--- src/rtl/servo_bank.sv ---
// rtl/servo_bank.sv - multi-channel servo PWM driver with per-channel slew limiting
module servo_bank #(
  parameter int NCH        = 4,
  parameter int AW         = 8,
  parameter int PRESC_DIV  = 556,
  parameter int PERIOD     = 1800,
  parameter int MIN_CNT    = 45,
  parameter int ANGLE_MAX  = 180,
  parameter int STEP       = 2,
  parameter int INIT_ANGLE = 90,
  localparam int CW        = (NCH > 1) ? $clog2(NCH) : 1
) (
  input  logic           clk,
  input  logic           rst,
  input  logic           wr_en,
  input  logic [CW-1:0]  wr_ch,
  input  logic [AW-1:0]  wr_angle,
  input  logic [NCH-1:0] ch_en,
  output logic [NCH-1:0] pwm,
  output logic [NCH-1:0] settled,
  output logic           frame_start
);

  localparam int PSW = (PRESC_DIV > 1) ? $clog2(PRESC_DIV) : 1;
  localparam int PW  = (PERIOD > 1) ? $clog2(PERIOD) : 1;

  logic [PSW-1:0] presc;
  logic [PW-1:0]  pcnt;
  logic [PW-1:0]  pcnt_next;
  logic           tick;
  logic           wrap;

  logic [AW-1:0]  tgt         [NCH];
  logic [AW-1:0]  cur         [NCH];
  logic [AW-1:0]  cur_next    [NCH];
  logic [PW-1:0]  cmp_sh      [NCH];
  logic [PW-1:0]  cmp_sh_next [NCH];
  logic [NCH-1:0] en_sh;
  logic [NCH-1:0] en_sh_next;
  logic [NCH-1:0] pwm_next;
  logic [AW-1:0]  wr_clamped;

  // Move c toward t by at most STEP; STEP of zero jumps straight to the target.
  function automatic logic [AW-1:0] slew(input logic [AW-1:0] c, input logic [AW-1:0] t);
    logic [AW-1:0] diff;
    logic [AW-1:0] res;
    res = t;
    if (t > c) begin
      diff = t - c;
      if (STEP != 0 && 32'(diff) > 32'(STEP))
        res = c + AW'(STEP);
    end else begin
      diff = c - t;
      if (STEP != 0 && 32'(diff) > 32'(STEP))
        res = c - AW'(STEP);
    end
    return res;
  endfunction

  assign tick       = (presc == PSW'(PRESC_DIV - 1));
  assign wrap       = tick && (pcnt == PW'(PERIOD - 1));
  assign wr_clamped = (wr_angle > AW'(ANGLE_MAX)) ? AW'(ANGLE_MAX) : wr_angle;

  always_comb begin
    pcnt_next = pcnt;
    if (wrap)
      pcnt_next = '0;
    else if (tick)
      pcnt_next = pcnt + 1'b1;
  end

  // Shadow registers only move at the frame boundary, so a frame in progress is never reshaped.
  always_comb begin
    en_sh_next = wrap ? ch_en : en_sh;
    pwm_next   = '0;
    settled    = '0;
    for (int i = 0; i < NCH; i++) begin
      cur_next[i]    = cur[i];
      cmp_sh_next[i] = cmp_sh[i];
      if (wrap) begin
        cur_next[i]    = slew(cur[i], tgt[i]);
        cmp_sh_next[i] = PW'(MIN_CNT) + PW'(cur_next[i]);
      end
      pwm_next[i] = en_sh_next[i] && (pcnt_next < cmp_sh_next[i]);
      settled[i]  = (cur[i] == tgt[i]);
    end
  end

  always_ff @(posedge clk) begin
    if (rst) begin
      presc       <= '0;
      pcnt        <= '0;
      pwm         <= '0;
      frame_start <= 1'b0;
      en_sh       <= '0;
      for (int i = 0; i < NCH; i++) begin
        tgt[i]    <= AW'(INIT_ANGLE);
        cur[i]    <= AW'(INIT_ANGLE);
        cmp_sh[i] <= PW'(MIN_CNT + INIT_ANGLE);
      end
    end else begin
      presc       <= tick ? '0 : presc + 1'b1;
      pcnt        <= pcnt_next;
      frame_start <= wrap;
      en_sh       <= en_sh_next;
      pwm         <= pwm_next;
      for (int i = 0; i < NCH; i++) begin
        cur[i]    <= cur_next[i];
        cmp_sh[i] <= cmp_sh_next[i];
        // Out-of-range channel indices match no entry and are dropped.
        if (wr_en && wr_ch == CW'(i))
          tgt[i] <= wr_clamped;
      end
    end
  end

endmodule

--- config.mk ---
export PLATFORM = ihp-sg13g2
export DESIGN_NAME = servo_bank
export DESIGN_NICKNAME = d
export VERILOG_FILES = /design/src/rtl/servo_bank.sv
export SDC_FILE = /design/constraint.sdc
export NUM_CORES = 1
export LEC_CHECK = 0
export CORE_UTILIZATION = 51
export CTS_BUF_LIST = sg13g2_buf_4 sg13g2_buf_8 sg13g2_buf_16
export CTS_CLUSTER_DIAMETER = 150
export DETAILED_ROUTE_END_ITERATION = 12
export DONT_BUFFER_PORTS = 1
export GPL_ROUTABILITY_DRIVEN = 0
export GPL_TIMING_DRIVEN = 0
export PLACE_DENSITY = 0.67
export SLEW_MARGIN = 20
export SYNTH_ARGS = -nofsm -noshare
export SYNTH_HDL_FRONTEND = slang
export SYNTH_SLANG_ARGS = --single-unit
export TNS_END_PERCENT = 100
--- constraint.sdc ---
create_clock -name clk -period 7.4 [get_ports clk]
set_input_delay 2.22 -clock clk [delete_from_list [all_inputs] [get_ports clk]]
set_output_delay 2.22 -clock clk [all_outputs]
set_load 0.03 [all_outputs]
--- ihp-sg13g2_excerpts/config.mk ---
# Excerpt of ihp-sg13g2/config.mk
# The design's config.mk overrides what is set with ?=.
export DONT_USE_CELLS += \
sg13g2_lgcp_1 \
sg13g2_sighold \
sg13g2_slgcp_1 \
sg13g2_dfrbp_2
export MIN_ROUTING_LAYER    ?= Metal2
export MAX_ROUTING_LAYER    ?= Metal5
--- ihp-sg13g2_excerpts/tech.lef ---
# Excerpt of ihp-sg13g2/lef/sg13g2_tech.lef
LAYER Metal1
  TYPE ROUTING ;
  DIRECTION HORIZONTAL ;
  PITCH 0.42 ;
  WIDTH 0.16 ;
END Metal1
LAYER Metal2
  TYPE ROUTING ;
  DIRECTION VERTICAL ;
  PITCH 0.48 ;
  WIDTH 0.20 ;
END Metal2
LAYER Metal3
  TYPE ROUTING ;
  DIRECTION HORIZONTAL ;
  PITCH 0.42 ;
  WIDTH 0.20 ;
END Metal3
LAYER Metal4
  TYPE ROUTING ;
  DIRECTION VERTICAL ;
  PITCH 0.48 ;
  WIDTH 0.20 ;
END Metal4
LAYER Metal5
  TYPE ROUTING ;
  DIRECTION HORIZONTAL ;
  PITCH 0.42 ;
  WIDTH 0.20 ;
END Metal5
# Excerpt of ihp-sg13g2/lef/sg13g2_stdcell.lef
SITE CoreSite
  CLASS CORE ;
  SIZE 0.48 BY 3.78 ;
END CoreSite
--- ihp-sg13g2_excerpts/setRC.tcl ---
# Excerpt of ihp-sg13g2/setRC.tcl
# Resistance in kohm and capacitance in pF, per um of wire. Final timing uses extracted values instead.
set_layer_rc -layer Metal2 -resistance 2.53519E-03 -capacitance 1.69121E-04
set_layer_rc -layer Metal3 -resistance 1.54329E-03 -capacitance 1.82832E-04
set_layer_rc -layer Metal4 -resistance 6.31424E-04 -capacitance 1.66454E-04
set_layer_rc -layer Metal5 -resistance 6.84051E-04 -capacitance 8.57431E-05
set_wire_rc -signal -resistance 2.07259E-03 -capacitance 1.73072E-04
set_wire_rc -clock -resistance 2.48603E-03 -capacitance 1.44812E-04
--- ihp-sg13g2_excerpts/cells.lib ---
/* Excerpt of the cell library that the flow read, with its values unchanged. Cells: for some kinds
   of gate, the type with the most instances after synthesis (run 1). Some cells of the worst setup
   path after synthesis (run 1) are included. Delay tables are given for some arcs of that path, cut
   to the rows and columns near its slews and loads. Other cells, attributes and tables are omitted.
   */
/* ihp-sg13g2/lib/sg13g2_stdcell_typ_1p20V_25C.lib */
library (sg13g2_stdcell_typ_1p20V_25C) {
  delay_model : table_lookup;
  capacitive_load_unit (1,pf);
  leakage_power_unit : "1pW";
  time_unit : "1ns";
  voltage_unit : "1V";
  nom_temperature : 25;
  nom_voltage : 1.2;
  operating_conditions (sg13g2_stdcell_typ_1p20V_25C) {
    process : 1;
    temperature : 25;
    voltage : 1.2;
  }
  lu_table_template (TIMING_DELAY_7x7ds1) {
    variable_1 : input_net_transition;
    variable_2 : total_output_net_capacitance;
  }
  cell (sg13g2_buf_4) {
    area : 14.5152;
    pin (X) {
      direction : "output";
      function : "A";
      timing () {
        related_pin : "A";
        timing_sense : positive_unate;
        timing_type : combinational;
        cell_rise (TIMING_DELAY_7x7ds1) {
          index_1 ("0.0186, 0.0966");
          index_2 ("0.001, 0.0936, 0.156");
          values ( \
            "0.0708627, 0.146472, 0.190494", \
            "0.112562, 0.189354, 0.233147" \
          );
        }
      }
    }
    pin (A) {
      direction : "input";
      capacitance : 0.00370215;
    }
  }
  cell (sg13g2_dfrbpq_1) {
    area : 48.9888;
    cell_leakage_power : 510.516;
    pin (Q) {
      direction : "output";
      function : "IQ";
      timing () {
        related_pin : "CLK";
        timing_sense : non_unate;
        timing_type : rising_edge;
        cell_rise (TIMING_DELAY_7x7ds1) {
          index_1 ("0.0186, 0.0966, 0.174");
          index_2 ("0.001, 0.0234");
          values ( \
            "0.156312, 0.221556", \
            "0.193883, 0.259702", \
            "0.219552, 0.28525" \
          );
        }
      }
    }
    pin (CLK) {
      direction : "input";
      capacitance : 0.00276968;
    }
    pin (D) {
      direction : "input";
      capacitance : 0.00141962;
    }
    pin (RESET_B) {
      direction : "input";
      capacitance : 0.00508666;
    }
    ff (IQ,IQN) {
      clear : "RESET_B'";
      clocked_on : "CLK";
      next_state : "D";
    }
  }
  cell (sg13g2_nand2_1) {
    area : 7.2576;
    cell_leakage_power : 81.2456;
    pin (Y) {
      direction : "output";
      function : "!(A*B)";
    }
    pin (A) {
      direction : "input";
      capacitance : 0.00288593;
    }
    pin (B) {
      direction : "input";
      capacitance : 0.00297812;
    }
  }
  cell (sg13g2_nand4_1) {
    area : 10.8864;
    pin (Y) {
      direction : "output";
      function : "!(A*B*C*D)";
      timing () {
        related_pin : "A";
        timing_sense : negative_unate;
        timing_type : combinational;
        cell_fall (TIMING_DELAY_7x7ds1) {
          index_1 ("0.0966, 0.174, 0.3294");
          index_2 ("0.001, 0.0234");
          values ( \
            "0.0832838, 0.269501", \
            "0.101703, 0.302745", \
            "0.128065, 0.362824" \
          );
        }
      }
    }
    pin (A) {
      direction : "input";
      capacitance : 0.00287103;
    }
    pin (B) {
      direction : "input";
      capacitance : 0.00301034;
    }
    pin (C) {
      direction : "input";
      capacitance : 0.00302907;
    }
    pin (D) {
      direction : "input";
      capacitance : 0.00299934;
    }
  }
  cell (sg13g2_nor2_1) {
    area : 7.2576;
    cell_leakage_power : 82.9235;
    pin (Y) {
      direction : "output";
      function : "!(A+B)";
    }
    pin (A) {
      direction : "input";
      capacitance : 0.00304068;
    }
    pin (B) {
      direction : "input";
      capacitance : 0.00291906;
    }
  }
  cell (sg13g2_nor4_1) {
    area : 10.8864;
    pin (Y) {
      direction : "output";
      function : "!(A+B+C+D)";
      timing () {
        related_pin : "D";
        timing_sense : negative_unate;
        timing_type : combinational;
        cell_rise (TIMING_DELAY_7x7ds1) {
          index_1 ("0.0186, 0.0966");
          index_2 ("0.0234, 0.039");
          values ( \
            "0.340684, 0.524092", \
            "0.36616, 0.550425" \
          );
        }
      }
    }
    pin (A) {
      direction : "input";
      capacitance : 0.00298675;
    }
    pin (B) {
      direction : "input";
      capacitance : 0.003003;
    }
    pin (C) {
      direction : "input";
      capacitance : 0.00297233;
    }
    pin (D) {
      direction : "input";
      capacitance : 0.00283259;
    }
  }
  cell (sg13g2_o21ai_1) {
    area : 9.072;
    cell_leakage_power : 126.64;
    pin (Y) {
      direction : "output";
      function : "!((A1+A2)*B1)";
    }
    pin (A1) {
      direction : "input";
      capacitance : 0.00337155;
    }
    pin (A2) {
      direction : "input";
      capacitance : 0.0033406;
    }
    pin (B1) {
      direction : "input";
      capacitance : 0.00320963;
    }
  }
  cell (sg13g2_xor2_1) {
    area : 14.5152;
    pin (X) {
      direction : "output";
      function : "(A^B)";
      timing () {
        related_pin : "A";
        timing_sense : non_unate;
        timing_type : combinational;
        cell_fall (TIMING_DELAY_7x7ds1) {
          index_1 ("0.0186, 0.0966");
          index_2 ("0.001, 0.0234");
          values ( \
            "0.0442517, 0.138955", \
            "0.0733045, 0.176361" \
          );
        }
      }
    }
    pin (A) {
      direction : "input";
      capacitance : 0.00574527;
    }
    pin (B) {
      direction : "input";
      capacitance : 0.00513561;
    }
  }
}
---- Word-level counts from Yosys, hierarchy flattened ----
Memories as Yosys holds them, arrays and structs flattened.
Cells that the tools add are included.
cells by class
  equal/unequal tests ..................... 9
  multiplexer cells ....................... 55
  reductions and logical operators ........ 11
  add/subtract/negate cells ............... 22
  bitwise operators ....................... 12
  $lt $le $gt $ge ......................... 17
operators by type and width
  cell                     count
  $mux W8                  29
  $mux W11                 10
  $gt A8 B2 Y1 const B     8
  $sub A8 B8 Y8            8
  $lt A11 B11 Y1           4
  $add A6 B8 Y9 const A    4
  $add A8 B2 Y8 const B    4
  $eq A8 B8 Y1             4
  $gt A8 B8 Y1             4
  $sub A8 B2 Y8 const B    4
  $mux W1                  15
  $or A1 B1 Y1             12
  $add A11 B1 Y11 const B  1
  $eq A11 B11 Y1 const B   1
  $add A10 B1 Y10 const B  1
  $eq A10 B10 Y1 const B   1
  $logic_and A1 B1 Y1      9
  $gt A8 B8 Y1 const B     1
  $eq A2 B2 Y1 const B     2
  $mux W4                  1
  $eq A2 B1 Y1 const B     1
  $logic_not A2 Y1         1
  $reduce_or A2 Y1         1
word-level totals
  bits in writable memories ............... 108
  register bits ........................... 30
  input port bits ......................... 17
  memories kept ........................... 3
  logic and storage cells ................. 134
  output and inout bits ................... 9
memories
  memory  depth  width  read ports  clocked after Yosys merged registers in  wr ports  RTL line  RTL
  cmp_sh  4      11     4           0                                        4         36        logic [PW-1:0] cmp_sh [NCH];
  cur     4      8      4           0                                        4         34        logic [AW-1:0] cur [NCH];
  tgt     4      8      4           0                                        4         33        logic [AW-1:0] tgt [NCH];

---- Depth between registers and ports, before layout ----
Gate-level depths: netlist (run 1).
  depth after elaboration ................. 9
  gate-level depth with buffers ........... 25

---- Worst setup path after synthesis (run 1) ----
Ideal clock, no wire load.
  kind .................................... register to output
  start point ............................. mem cur[3][4]
  end point ............................... out settled[3]
  setup slack ............................. 4.049 ns
  data required time ...................... 5.180 ns
  path buffers ............................ 1
  cell stages (with the launch flop) ...... 6
  data arrival time ....................... 1.131 ns
  cells stage by stage .................... dfrbpq_1 -> buf_4 -> xor2_1 -> nor4_2 -> nand4_1 -> nor4_1
RTL lines
  element          RTL line  RTL
  start, declared  34
  end, declared    20        output logic [NCH-1:0] settled,

---- Use of the excerpt's cells after synthesis (run 1) ----
cells by type
  library cell                   count  area of all instances (sq um)
  nand2_1                        180    1306.4
  o21ai_1                        163    1478.7
  nor2_1                         149    1081.4
  dfrbpq_1                       138    6760.5
  xor2_1                         35     508.0
  buf_4                          31     450.0
  nand4_1                        23     250.4
  nor4_1                         16     174.2
  types not in the excerpt (31)  981    10232.3
  total                          1716   22241.8

---- Cell delays on the worst setup path before layout (run 1) ----
Ideal clock, no wire load.
start of the path
  kind .................................... register to output
  launch clock arrival .................... 0.0000 ns
arc by arc
  library cell  timing arc  edges       slew at the input (ns)  load capacitance (pF)  cell delay (ns)
  dfrbpq_1      CLK->Q      rise->rise  0.0000                  0.0039                 0.1557
  buf_4         A->X        rise->rise  0.0281                  0.0242                 0.0950
  xor2_1        A->X        rise->fall  0.0415                  0.0192                 0.1316
  nor4_2        B->Y        fall->rise  0.1291                  0.0062                 0.1703
  nand4_1       A->Y        rise->fall  0.1198                  0.0027                 0.1036
  nor4_1        D->Y        fall->rise  0.0838                  0.0329                 0.4745
end of the path
  data arrival time ....................... 1.1307 ns
  data required time ...................... 5.1800 ns
  setup slack ............................. 4.0493 ns

==> results.sh, run 1 <==
export IMPL_synth_area_leader_cell="dfrbpq_1"
export IMPL_ctsResizeCount=0
export IMPL_timing_hold_ws_ns=0.2887
export IMPL_nWellTaps=0
export IMPL_routed_via_density=6.326
export IMPL_pre_cts_slack_ns=3.230
export IMPL_syn_avg_cell_area_um2=12.96
export IMPL_root_buffer="buf_8"
export IMPL_slew_headroom_pct=68.76
export IMPL_start_util_pct=52.31
export IMPL_crit_path_start_kind="register"
export IMPL_layout_drive_gt1_share_pct=7.801
export IMPL_rows=54
export IMPL_hold_buffers=0
export IMPL_postCtsSetupRepairBufs=0
export IMPL_power_mw=2.334
export IMPL_netlist_instances=1716
export IMPL_synthTopCellsByCount="nand2_1 (180), o21ai_1 (163), nor2_1 (149), dfrbpq_1 (138), buf_1 (129)"
export IMPL_wl_per_cell_um=26.83
export IMPL_cts_buffers=49
export IMPL_worstPathArrival_ns=4.46
export IMPL_clk_pin_slew_ns=0.03
export IMPL_grt_overflow=0
export IMPL_grt_pass1_wl_um=81160
export IMPL_ys_seq_area_share_pct=30.40
export IMPL_leakage_nw=1200
export IMPL_drt_iter0_markers=887
export IMPL_fin_skew_ns=0.006769
export IMPL_tightest_slew_ns=0.7833
export IMPL_hpwlAfterDp_um=41680
export IMPL_nets=1996
export IMPL_syn2layout_area_growth_pct=13.92
export IMPL_setup_viol=0
export IMPL_grt_pass1_vias=11909
export IMPL_first_pass_iters=4
export IMPL_drv_fanout=1
export IMPL_synthTopCellsByArea="dfrbpq_1 (30%), o21ai_1 (6.6%), nand2_1 (5.9%)"
export IMPL_synth_seq_cells=138
export IMPL_core_area_um2=42520
export IMPL_fin_ws_ns=3.176
export IMPL_numClockSinks=138
export IMPL_min_period_ns=4.224
export IMPL_reg2reg_depth=23
export IMPL_tns_ns=0
export IMPL_cts_tree="built"
export IMPL_grt_usage_pct=11.86
export IMPL_holdPathStages=1
export IMPL_antenna_cells=0
export IMPL_hold_path_class="register to register"
export IMPL_pin_count=26
export IMPL_instances_no_fill=1987
export IMPL_worstPathRequired_ns=7.63
export IMPL_cts_buffer_depth=3
export IMPL_endpoint_kind="register"
export IMPL_fp_dieW_um=243.8
export IMPL_synth_flop_cell="dfrbpq_1"
export IMPL_drc=0
export IMPL_fmaxAchievable_mhz=236.7
export IMPL_die_height_um=243.8
export IMPL_setup_worst_path_class="register to register"
export IMPL_violations="fanout limit"
export IMPL_rsz0062_at_grt="false"
export IMPL_power_density_nw_per_um2=92.10
export IMPL_synthesis_area_um2=22240
export IMPL_placedCellCount=1928
export IMPL_irDropWorstVdd_mv=1.995
export IMPL_synth_top_cell_area_share_pct=30.40
export IMPL_port_buffers=0
export IMPL_drtAntennaViolNets=0
export IMPL_yosys_warnings=1
export IMPL_drv_cap=0
export IMPL_yosysMostFrequentCell="nand2_1"
export IMPL_clkLatencyLatePin_ns=0.37
export IMPL_worst_path_max_fanout=8
export IMPL_status="finished, violations left"
export IMPL_finalHoldViolations=0
export IMPL_finalCritPeriodShare_pct=57.08
export IMPL_cts_htree_levels=5
export IMPL_drt_wl_total_um=53310
export IMPL_synth_cell_types=39
export IMPL_dieArea_um2=59460
export IMPL_slew_violations=0
export IMPL_grt_max_degree=17
export IMPL_vias=12569
export IMPL_grt_antenna_before_repair=0
## critical path, stage by stage (launching register included)
cell	delay [ns]
dfrbpq_1	0.16
buf_1	0.10
nand2_1	0.06
or4_1	0.09
buf_1	0.12
nor4_1	0.07
buf_1	0.15
nand2_1	0.10
buf_1	0.13
buf_1	0.22
buf_8	0.13
buf_1	0.21
buf_8	0.14
buf_1	0.22
buf_1	0.18
buf_1	0.22
buf_1	0.17
buf_1	0.31
buf_1	0.22
buf_1	0.31
buf_1	0.22
buf_1	0.34
nand2_1	0.12
a21oi_1	0.08
## routing by layer
layer / share of wire (%) / wire length, µm / global-route usage [%] / up-vias
Metal5: 0.33 / 177 / 0 / -
Metal4: 6.1 / 3277 / 0.3371 / 15
Metal3: 44 / 23300 / 18.71 / 494
Metal2: 50 / 26560 / 29.47 / 5723
Metal1: - / - / - / 6337
## state kept, by name, summed over array words and instances, names as in the netlist
signal / count
cmp_sh: 44
cur: 32
tgt: 32
pcnt: 11
presc: 10
en_sh: 4
pwm: 4
frame_start: 1
## cells in the final DEF, fill, tap and decap left out, drive strengths merged, types with 23 or more instances in the layout
cell and instances:
nand4 23, a221oi 50, o21ai 163, or2 24, nor3 68, nand3 61
xor2 35, a22oi 24, nand2b 59, dfrbpq 138, a21o 40, inv 67
a21oi 125, nand2 180, mux2 26, xnor2 65, and2 56, buf 336
tiehi 138, nor2b 60, nand3b 23, nor2 151
## logic make-up after synthesis
family,after synthesis,synth area share [%]
flops,138,30.40
mux,26,2.121
xor+xnor,100,6.526
compound gates,402,18.62
other cells,1,0.03263
simple gates,780,31.33
buf+inv,269,10.97
## metrics by stage
step	instance area (µm²)	utilization, %
3_3_place_gp	23240	54.65
2_1_floorplan	23240	-
5_1_grt	25340	59.59
6_report	25340	59.59
4_1_cts	25340	59.59
3_5_place_dp	23780	55.93
## where the power goes
group          internal (mW)  total, mW  switching [mW]
registers              0.987      0.989         0.00214
logic                  0.163      0.411           0.248
clock network          0.644      0.934           0.288
total                   1.79       2.33           0.538
## final timing paths
check,to,from,slack [ns]
max,cmp_sh[0][8],presc[0],3.18
min,cmp_sh[2][9],cmp_sh[2][9],0.29
max reg2reg,cmp_sh[0][8],presc[0],3.18
min reg2reg,cmp_sh[2][9],cmp_sh[2][9],0.29
## layout make-up
type / count / area (µm²)
Multi-Input combinational cell: 1308 / 13030
Fill cell: 2415 / 17180
Sequential cell: 138 / 6760
Clock inverter: 10 / 54.43
Buffer: 212 / 2126
Clock buffer: 49 / 1504
Inverter: 57 / 313.9
Tie cell: 138 / 1002
Timing Repair Buffer: 75 / 544.3
Power figures use the tool's default switching activity.
==> run 2: changes to the inputs <==
==> constraint.sdc (replaced) <==
create_clock -name clk -period 4.3 [get_ports clk]
set_input_delay 1.29 -clock clk [delete_from_list [all_inputs] [get_ports clk]]
set_output_delay 1.29 -clock clk [all_outputs]
set_load 0.03 [all_outputs]
==> run 2 against run 1 <==
Against the previous run: the flow still finishes with violations (fanout limit); clock-buffer cell count stayed put; sequential share of layout area hardly changed; final area is 0.14% higher; clock skew hardly changed; global-route usage stayed put; non-clock buffer count is 2 higher; sequential power is 72% higher; highest routed layer unchanged; flip-flop and latch count stayed put; worst setup slack worse by 2.8 ns; first-iteration DRC count is 4.4% lower; wire length hardly changed; hold slack better by 0.0026 ns.
==> results.sh, run 2 (same netlist as run 1, synthesis figures left out) <==
export IMPL_rows=54
export IMPL_first_pass_iters=4
export IMPL_hold_path_class="register to register"
export IMPL_clk_pin_slew_ns=0.03
export IMPL_numClockSinks=138
export IMPL_fmaxAchievable_mhz=253.8
export IMPL_drt_wl_total_um=53290
export IMPL_nWellTaps=0
export IMPL_hold_buffers=0
export IMPL_hpwlAfterDp_um=41680
export IMPL_setup_worst_path_class="register to register"
export IMPL_fin_skew_ns=0.006764
export IMPL_drv_fanout=1
export IMPL_cts_buffers=49
export IMPL_reg_top3="cmp_sh x44, cur x32, tgt x32"
export IMPL_fp_dieW_um=243.8
export IMPL_start_util_pct=52.31
export IMPL_internal_power_mw=3.088
export IMPL_grt_usage_pct=11.86
export IMPL_violations="fanout limit"
export IMPL_antenna_cells=0
export IMPL_power_density_nw_per_um2=158.4
export IMPL_syn2layout_area_growth_pct=14.08
export IMPL_crit_path_start_kind="register"
export IMPL_root_buffer="buf_8"
export IMPL_grt_pass1_vias=11909
export IMPL_worstPathArrival_ns=4.19
export IMPL_wl_metal4_um=3276
export IMPL_grt_pass1_wl_um=81160
export IMPL_fillers=2416
export IMPL_leakage_nw=1197
export IMPL_pin_count=26
export IMPL_final_cell_mix="buf_1 (201), nand2_1 (180), o21ai_1 (163), nor2_1 (149)"
export IMPL_place_area_um2=23780
export IMPL_cts_tree="built"
export IMPL_cts_htree_levels=5
export IMPL_drtAntennaViolNets=0
export IMPL_tns_ns=0
export IMPL_endpoint_kind="register"
export IMPL_grt_overflow=0
export IMPL_nets=1998
export IMPL_routed_via_density=6.334
export IMPL_port_buffers=0
export IMPL_largest_register="cmp_sh"
export IMPL_drt_iter0_markers=848
export IMPL_layout_commonest_cell="buf_1"
export IMPL_slew_violations=0
export IMPL_irDropWorstVdd_mv=3.428
export IMPL_vias=12599
export IMPL_switching_share_pct=23.12
export IMPL_fin_util_pct=59.67
export IMPL_finalCritPeriodShare_pct=91.61
export IMPL_core_area_um2=42520
export IMPL_setup_viol=0
export IMPL_tightest_slew_ns=0.5845
export IMPL_clkLatencyLatePin_ns=0.37
export IMPL_p_clk_share_pct=40.1
export IMPL_p_seq_share_pct=42.3
export IMPL_p_switching_mw=0.9290
export IMPL_cts_buffer_depth=3
export IMPL_finalHoldViolations=0
export IMPL_pwr_share_comb_pct=17.6
export IMPL_grt_max_degree=17
export IMPL_dieArea_um2=59460
export IMPL_slew_headroom_pct=76.69
export IMPL_die_height_um=243.8
export IMPL_min_period_ns=3.939
export IMPL_final_area_um2=25370
export IMPL_layout_drive_gt1_share_pct=8.095
export IMPL_grt_antenna_before_repair=0
export IMPL_wl_per_cell_um=26.79
export IMPL_power_mw=4.019
export IMPL_largest_reg_flops=44
export IMPL_metal2_length_um=26630
export IMPL_worst_path_max_fanout=8
export IMPL_drv_cap=0
export IMPL_status="finished, violations left"
export IMPL_worstPathRequired_ns=4.55
export IMPL_wl_metal3_um=23220
export IMPL_rsz0062_at_grt="false"
export IMPL_drc=0
## run 2: cell count changes in the layout (fill, tap and decap cells not counted), sizes merged
cell,delta
buf,+2
## run 2: repair_timing
item                                    4_1_cts  5_1_grt
endpoints found under the setup margin        0       30
endpoints found under the hold margin         0        0
resized for setup                             0        5
setup buffers                                 0        2
## run 2: power by group through the flow
stage	Clock, mW	Combinational [mW]	Sequential (mW)
after floorplan	0	0.533	1.71
after global routing	1.68	0.773	1.70
after global placement	0	0.670	1.71
after CTS	1.61	0.697	1.70
after detailed placement	0	0.693	1.71
final	1.61	0.707	1.70
## run 2: final timing paths
kind,to,slack [ns],cells past startpoint,startpoint
worst max-delay path,cur[2][3],0.36,23,presc[0]
worst min-delay path,cmp_sh[2][9],0.29,1,cmp_sh[2][9]
worst max register to register,cur[2][3],0.36,23,presc[0]
worst min register to register,cmp_sh[2][9],0.29,1,cmp_sh[2][9]
## run 2: critical path, stage by stage (launching register included)
cell and delay, ns:
dfrbpq_1 0.17, buf_1 0.11, nand2_1 0.09, or4_1 0.19, buf_1 0.12, nor4_1 0.16, buf_1 0.20, nand2_1 0.14
buf_1 0.14, buf_1 0.19, buf_8 0.13, buf_1 0.18, buf_8 0.13, buf_1 0.18, buf_1 0.16, buf_1 0.18
buf_1 0.15, buf_2 0.19, buf_1 0.16, buf_2 0.19, buf_1 0.15, buf_1 0.24, o21ai_1 0.18, nand2_1 0.07
## run 2: area by class of cell
class	count	area [µm²]	share of cell area [%]
Tie cell	138	1002	3.947
Clock inverter	10	54.43	0.2145
Multi-Input combinational cell	1308	13050	51.41
Sequential cell	138	6760	26.64
Timing Repair Buffer	77	567.9	2.238
Inverter	57	313.9	1.237
Clock buffer	49	1504	5.928
Buffer	212	2126	8.380
## run 2: per-layer routing
metal	vias to the layer above	part of all wire, %	track usage (%)
Metal5	-	0.32	0
Metal2	5760	50	29.47
Metal4	14	6.1	0.3371
Metal1	6345	-	-
Metal3	480	44	18.71
## run 2: metrics by stage
step | worst slack (ns) | cells | hold slack [ns]
floorplan | 1.274 | 1853 | 0.2648
global placement | 0.5861 | 1853 | 0.2779
detailed placement | 0.1296 | 1928 | 0.2850
CTS | 0.07732 | 1987 | 0.2918
global route | 0.06008 | 1989 | 0.3052
finish | 0.3606 | 1989 | 0.2912
==> run 3: changes to the inputs <==
--- a/config.mk
+++ b/config.mk
@@ -5,6 +5,7 @@
 export SDC_FILE = /design/constraint.sdc
 export NUM_CORES = 1
 export LEC_CHECK = 0
+export CORE_MARGIN = 22
 export CORE_UTILIZATION = 51
 export CTS_BUF_LIST = sg13g2_buf_4 sg13g2_buf_8 sg13g2_buf_16
 export CTS_CLUSTER_DIAMETER = 150
==> run 3 against run 2 <==
Against the previous run: the flow still finishes with violations (fanout limit); flip-flop and latch count stayed put; non-clock buffer count is 2 lower; hold slack worse by 0.0036 ns; global-route usage is 0.76 points lower; cell count is 0.10% lower; clock-buffer cell count stayed put; sequential power hardly changed; maximum frequency is 1.8% lower.
==> results.sh, run 3 (same netlist as run 1, synthesis figures left out) <==
export IMPL_timing_rr_start="tgt[1][1]"
export IMPL_tightest_slew_ns=0.7627
export IMPL_cts_buffer_depth=3
export IMPL_drv_cap=0
export IMPL_clkLatencyLatePin_ns=0.38
export IMPL_crit_path_start_kind="register"
export IMPL_largest_register="cmp_sh"
export IMPL_hpwlAfterDp_um=42130
export IMPL_core_area_um2=43310
export IMPL_final_area_um2=25350
export IMPL_setup_viol=0
export IMPL_routed_via_density=6.377
export IMPL_final_cell_mix="buf_1 (199), nand2_1 (180), o21ai_1 (163), nor2_1 (149)"
export IMPL_drv_fanout=1
export IMPL_fillers=2471
export IMPL_tns_ns=0
export IMPL_nWellTaps=0
export IMPL_slew_headroom_pct=69.58
export IMPL_layout_drive_gt1_share_pct=8.052
export IMPL_clk_pin_slew_ns=0.03
export IMPL_min_period_ns=4.010
export IMPL_drc=0
export IMPL_drtAntennaViolNets=0
export IMPL_setup_worst_path_class="register to register"
export IMPL_grt_pass1_vias=12146
export IMPL_hp_start="cmp_sh[0][10]"
export IMPL_power_mw=4.027
export IMPL_min_to="cmp_sh[0][10]"
export IMPL_nets=1996
export IMPL_leakage_nw=1247
export IMPL_timing_hold_ws_ns=0.2876
export IMPL_timing_rr_end="pwm[1]"
export IMPL_cts_htree_levels=5
export IMPL_layout_commonest_cell="buf_1"
export IMPL_drt_iter0_markers=954
export IMPL_wl_per_cell_um=27.20
export IMPL_worstPathRequired_ns=4.52
export IMPL_slew_violations=0
export IMPL_place_area_um2=23780
export IMPL_endpoint_kind="register"
export IMPL_port_buffers=0
export IMPL_start_util_pct=51.36
export IMPL_grt_usage_pct=11.10
export IMPL_fin_util_pct=58.53
export IMPL_dieArea_um2=63930
export IMPL_first_pass_iters=5
export IMPL_fmaxAchievable_mhz=249.4
export IMPL_vias=12671
export IMPL_cts_buffers=49
export IMPL_violations="fanout limit"
export IMPL_irDropWorstVdd_mv=5.784
export IMPL_numClockSinks=138
export IMPL_rsz0062_at_grt="false"
export IMPL_worstPathArrival_ns=4.23
export IMPL_grt_antenna_before_repair=0
export IMPL_grt_pass1_wl_um=82970
export IMPL_holdPathStages=1
export IMPL_reg2reg_depth=25
export IMPL_cts_tree="built"
export IMPL_fp_dieW_um=252.8
export IMPL_reg_top3="cmp_sh x44, cur x32, tgt x32"
export IMPL_syn2layout_area_growth_pct=13.97
export IMPL_startpoint="tgt[1][1]"
export IMPL_rrSetupSlack_ns=0.29
export IMPL_drt_wl_total_um=54040
export IMPL_root_buffer="buf_8"
export IMPL_postCtsSetupRepairBufs=0
export IMPL_status="finished, violations left"
export IMPL_worst_path_max_fanout=8
export IMPL_hold_path_class="register to register"
export IMPL_largest_reg_flops=44
export IMPL_finalHoldViolations=0
export IMPL_power_density_nw_per_um2=158.9
export IMPL_die_height_um=252.8
export IMPL_antenna_cells=0
export IMPL_fin_skew_ns=0.01567
export IMPL_finalCritPeriodShare_pct=93.25
export IMPL_rows=55
export IMPL_pin_count=26
export IMPL_grt_overflow=0
export IMPL_grt_max_degree=17
run 3: changes by cell type in the layout (fill, tap and decap cells not counted):
cell and change:
nor4_1 +1, nor4_2 -1, buf_1 -2
run 3: area by class of cell:
cell class | instances | area [µm²] | share of cell area, %
Multi-Input combinational cell | 1308 | 13030 | 51.42
Sequential cell | 138 | 6760 | 26.67
Buffer | 212 | 2126 | 8.389
Clock buffer | 49 | 1504 | 5.934
Tie cell | 138 | 1002 | 3.951
Timing Repair Buffer | 75 | 553.4 | 2.183
Inverter | 57 | 313.9 | 1.238
Clock inverter | 10 | 54.43 | 0.2147
run 3: worst max path at each step:
stage               slack, ns  cells after the start      endpoint
global placement         0.57                     20        pwm[3]
detailed placement       0.09                     23     cur[1][3]
finish                   0.29                     25        pwm[1]
global route             0.02                     23  cmp_sh[0][2]
floorplan                1.27                     20        pwm[3]
CTS                      0.05                     23     cur[3][7]
run 3: worst max-delay path, cell delays in order, from the launching register on:
cell      delay, ns
dfrbpq_1       0.19
buf_8          0.08
buf_16         0.06
buf_1          0.21
nand2b_2       0.10
a221oi_1       0.35
buf_8          0.17
buf_1          0.15
or2_1          0.11
a221oi_1       0.09
nor4_1         0.26
a221oi_1       0.13
buf_2          0.13
buf_8          0.08
buf_1          0.14
nor2_1         0.08
buf_2          0.14
mux2_1         0.20
o21ai_1        0.10
a221oi_1       0.10
a22oi_1        0.17
o21ai_1        0.10
a221oi_1       0.27
a21o_1         0.16
nand4_1        0.13
a221oi_1       0.17
run 3: power by group:
group	switching, mW	internal, mW
combinational	0.434	0.281
clock	0.500	1.11
sequential	0.00377	1.70
total	0.938	3.09
run 3: metal layers:
metal | part of all wire [%] | global-route usage (%) | wire length (µm)
Metal2 | 48 | 27.24 | 26090
Metal3 | 44 | 17.36 | 23510
Metal4 | 8.0 | 0.9502 | 4347
Metal5 | 0.17 | 0 | 94
run 3: repair_timing:
action	4_1_cts	5_1_grt
hold buffers	0	0
endpoints found under the hold margin	0	0
setup endpoints to repair	0	34
resized for setup	0	5
run 3: metrics by stage:
step	setup slack (ns)	cells
global placement	0.5676	1853
detailed placement	0.09470	1928
CTS	0.05401	1987
floorplan	1.274	1853
finish	0.2902	1987
global route	0.01599	1987
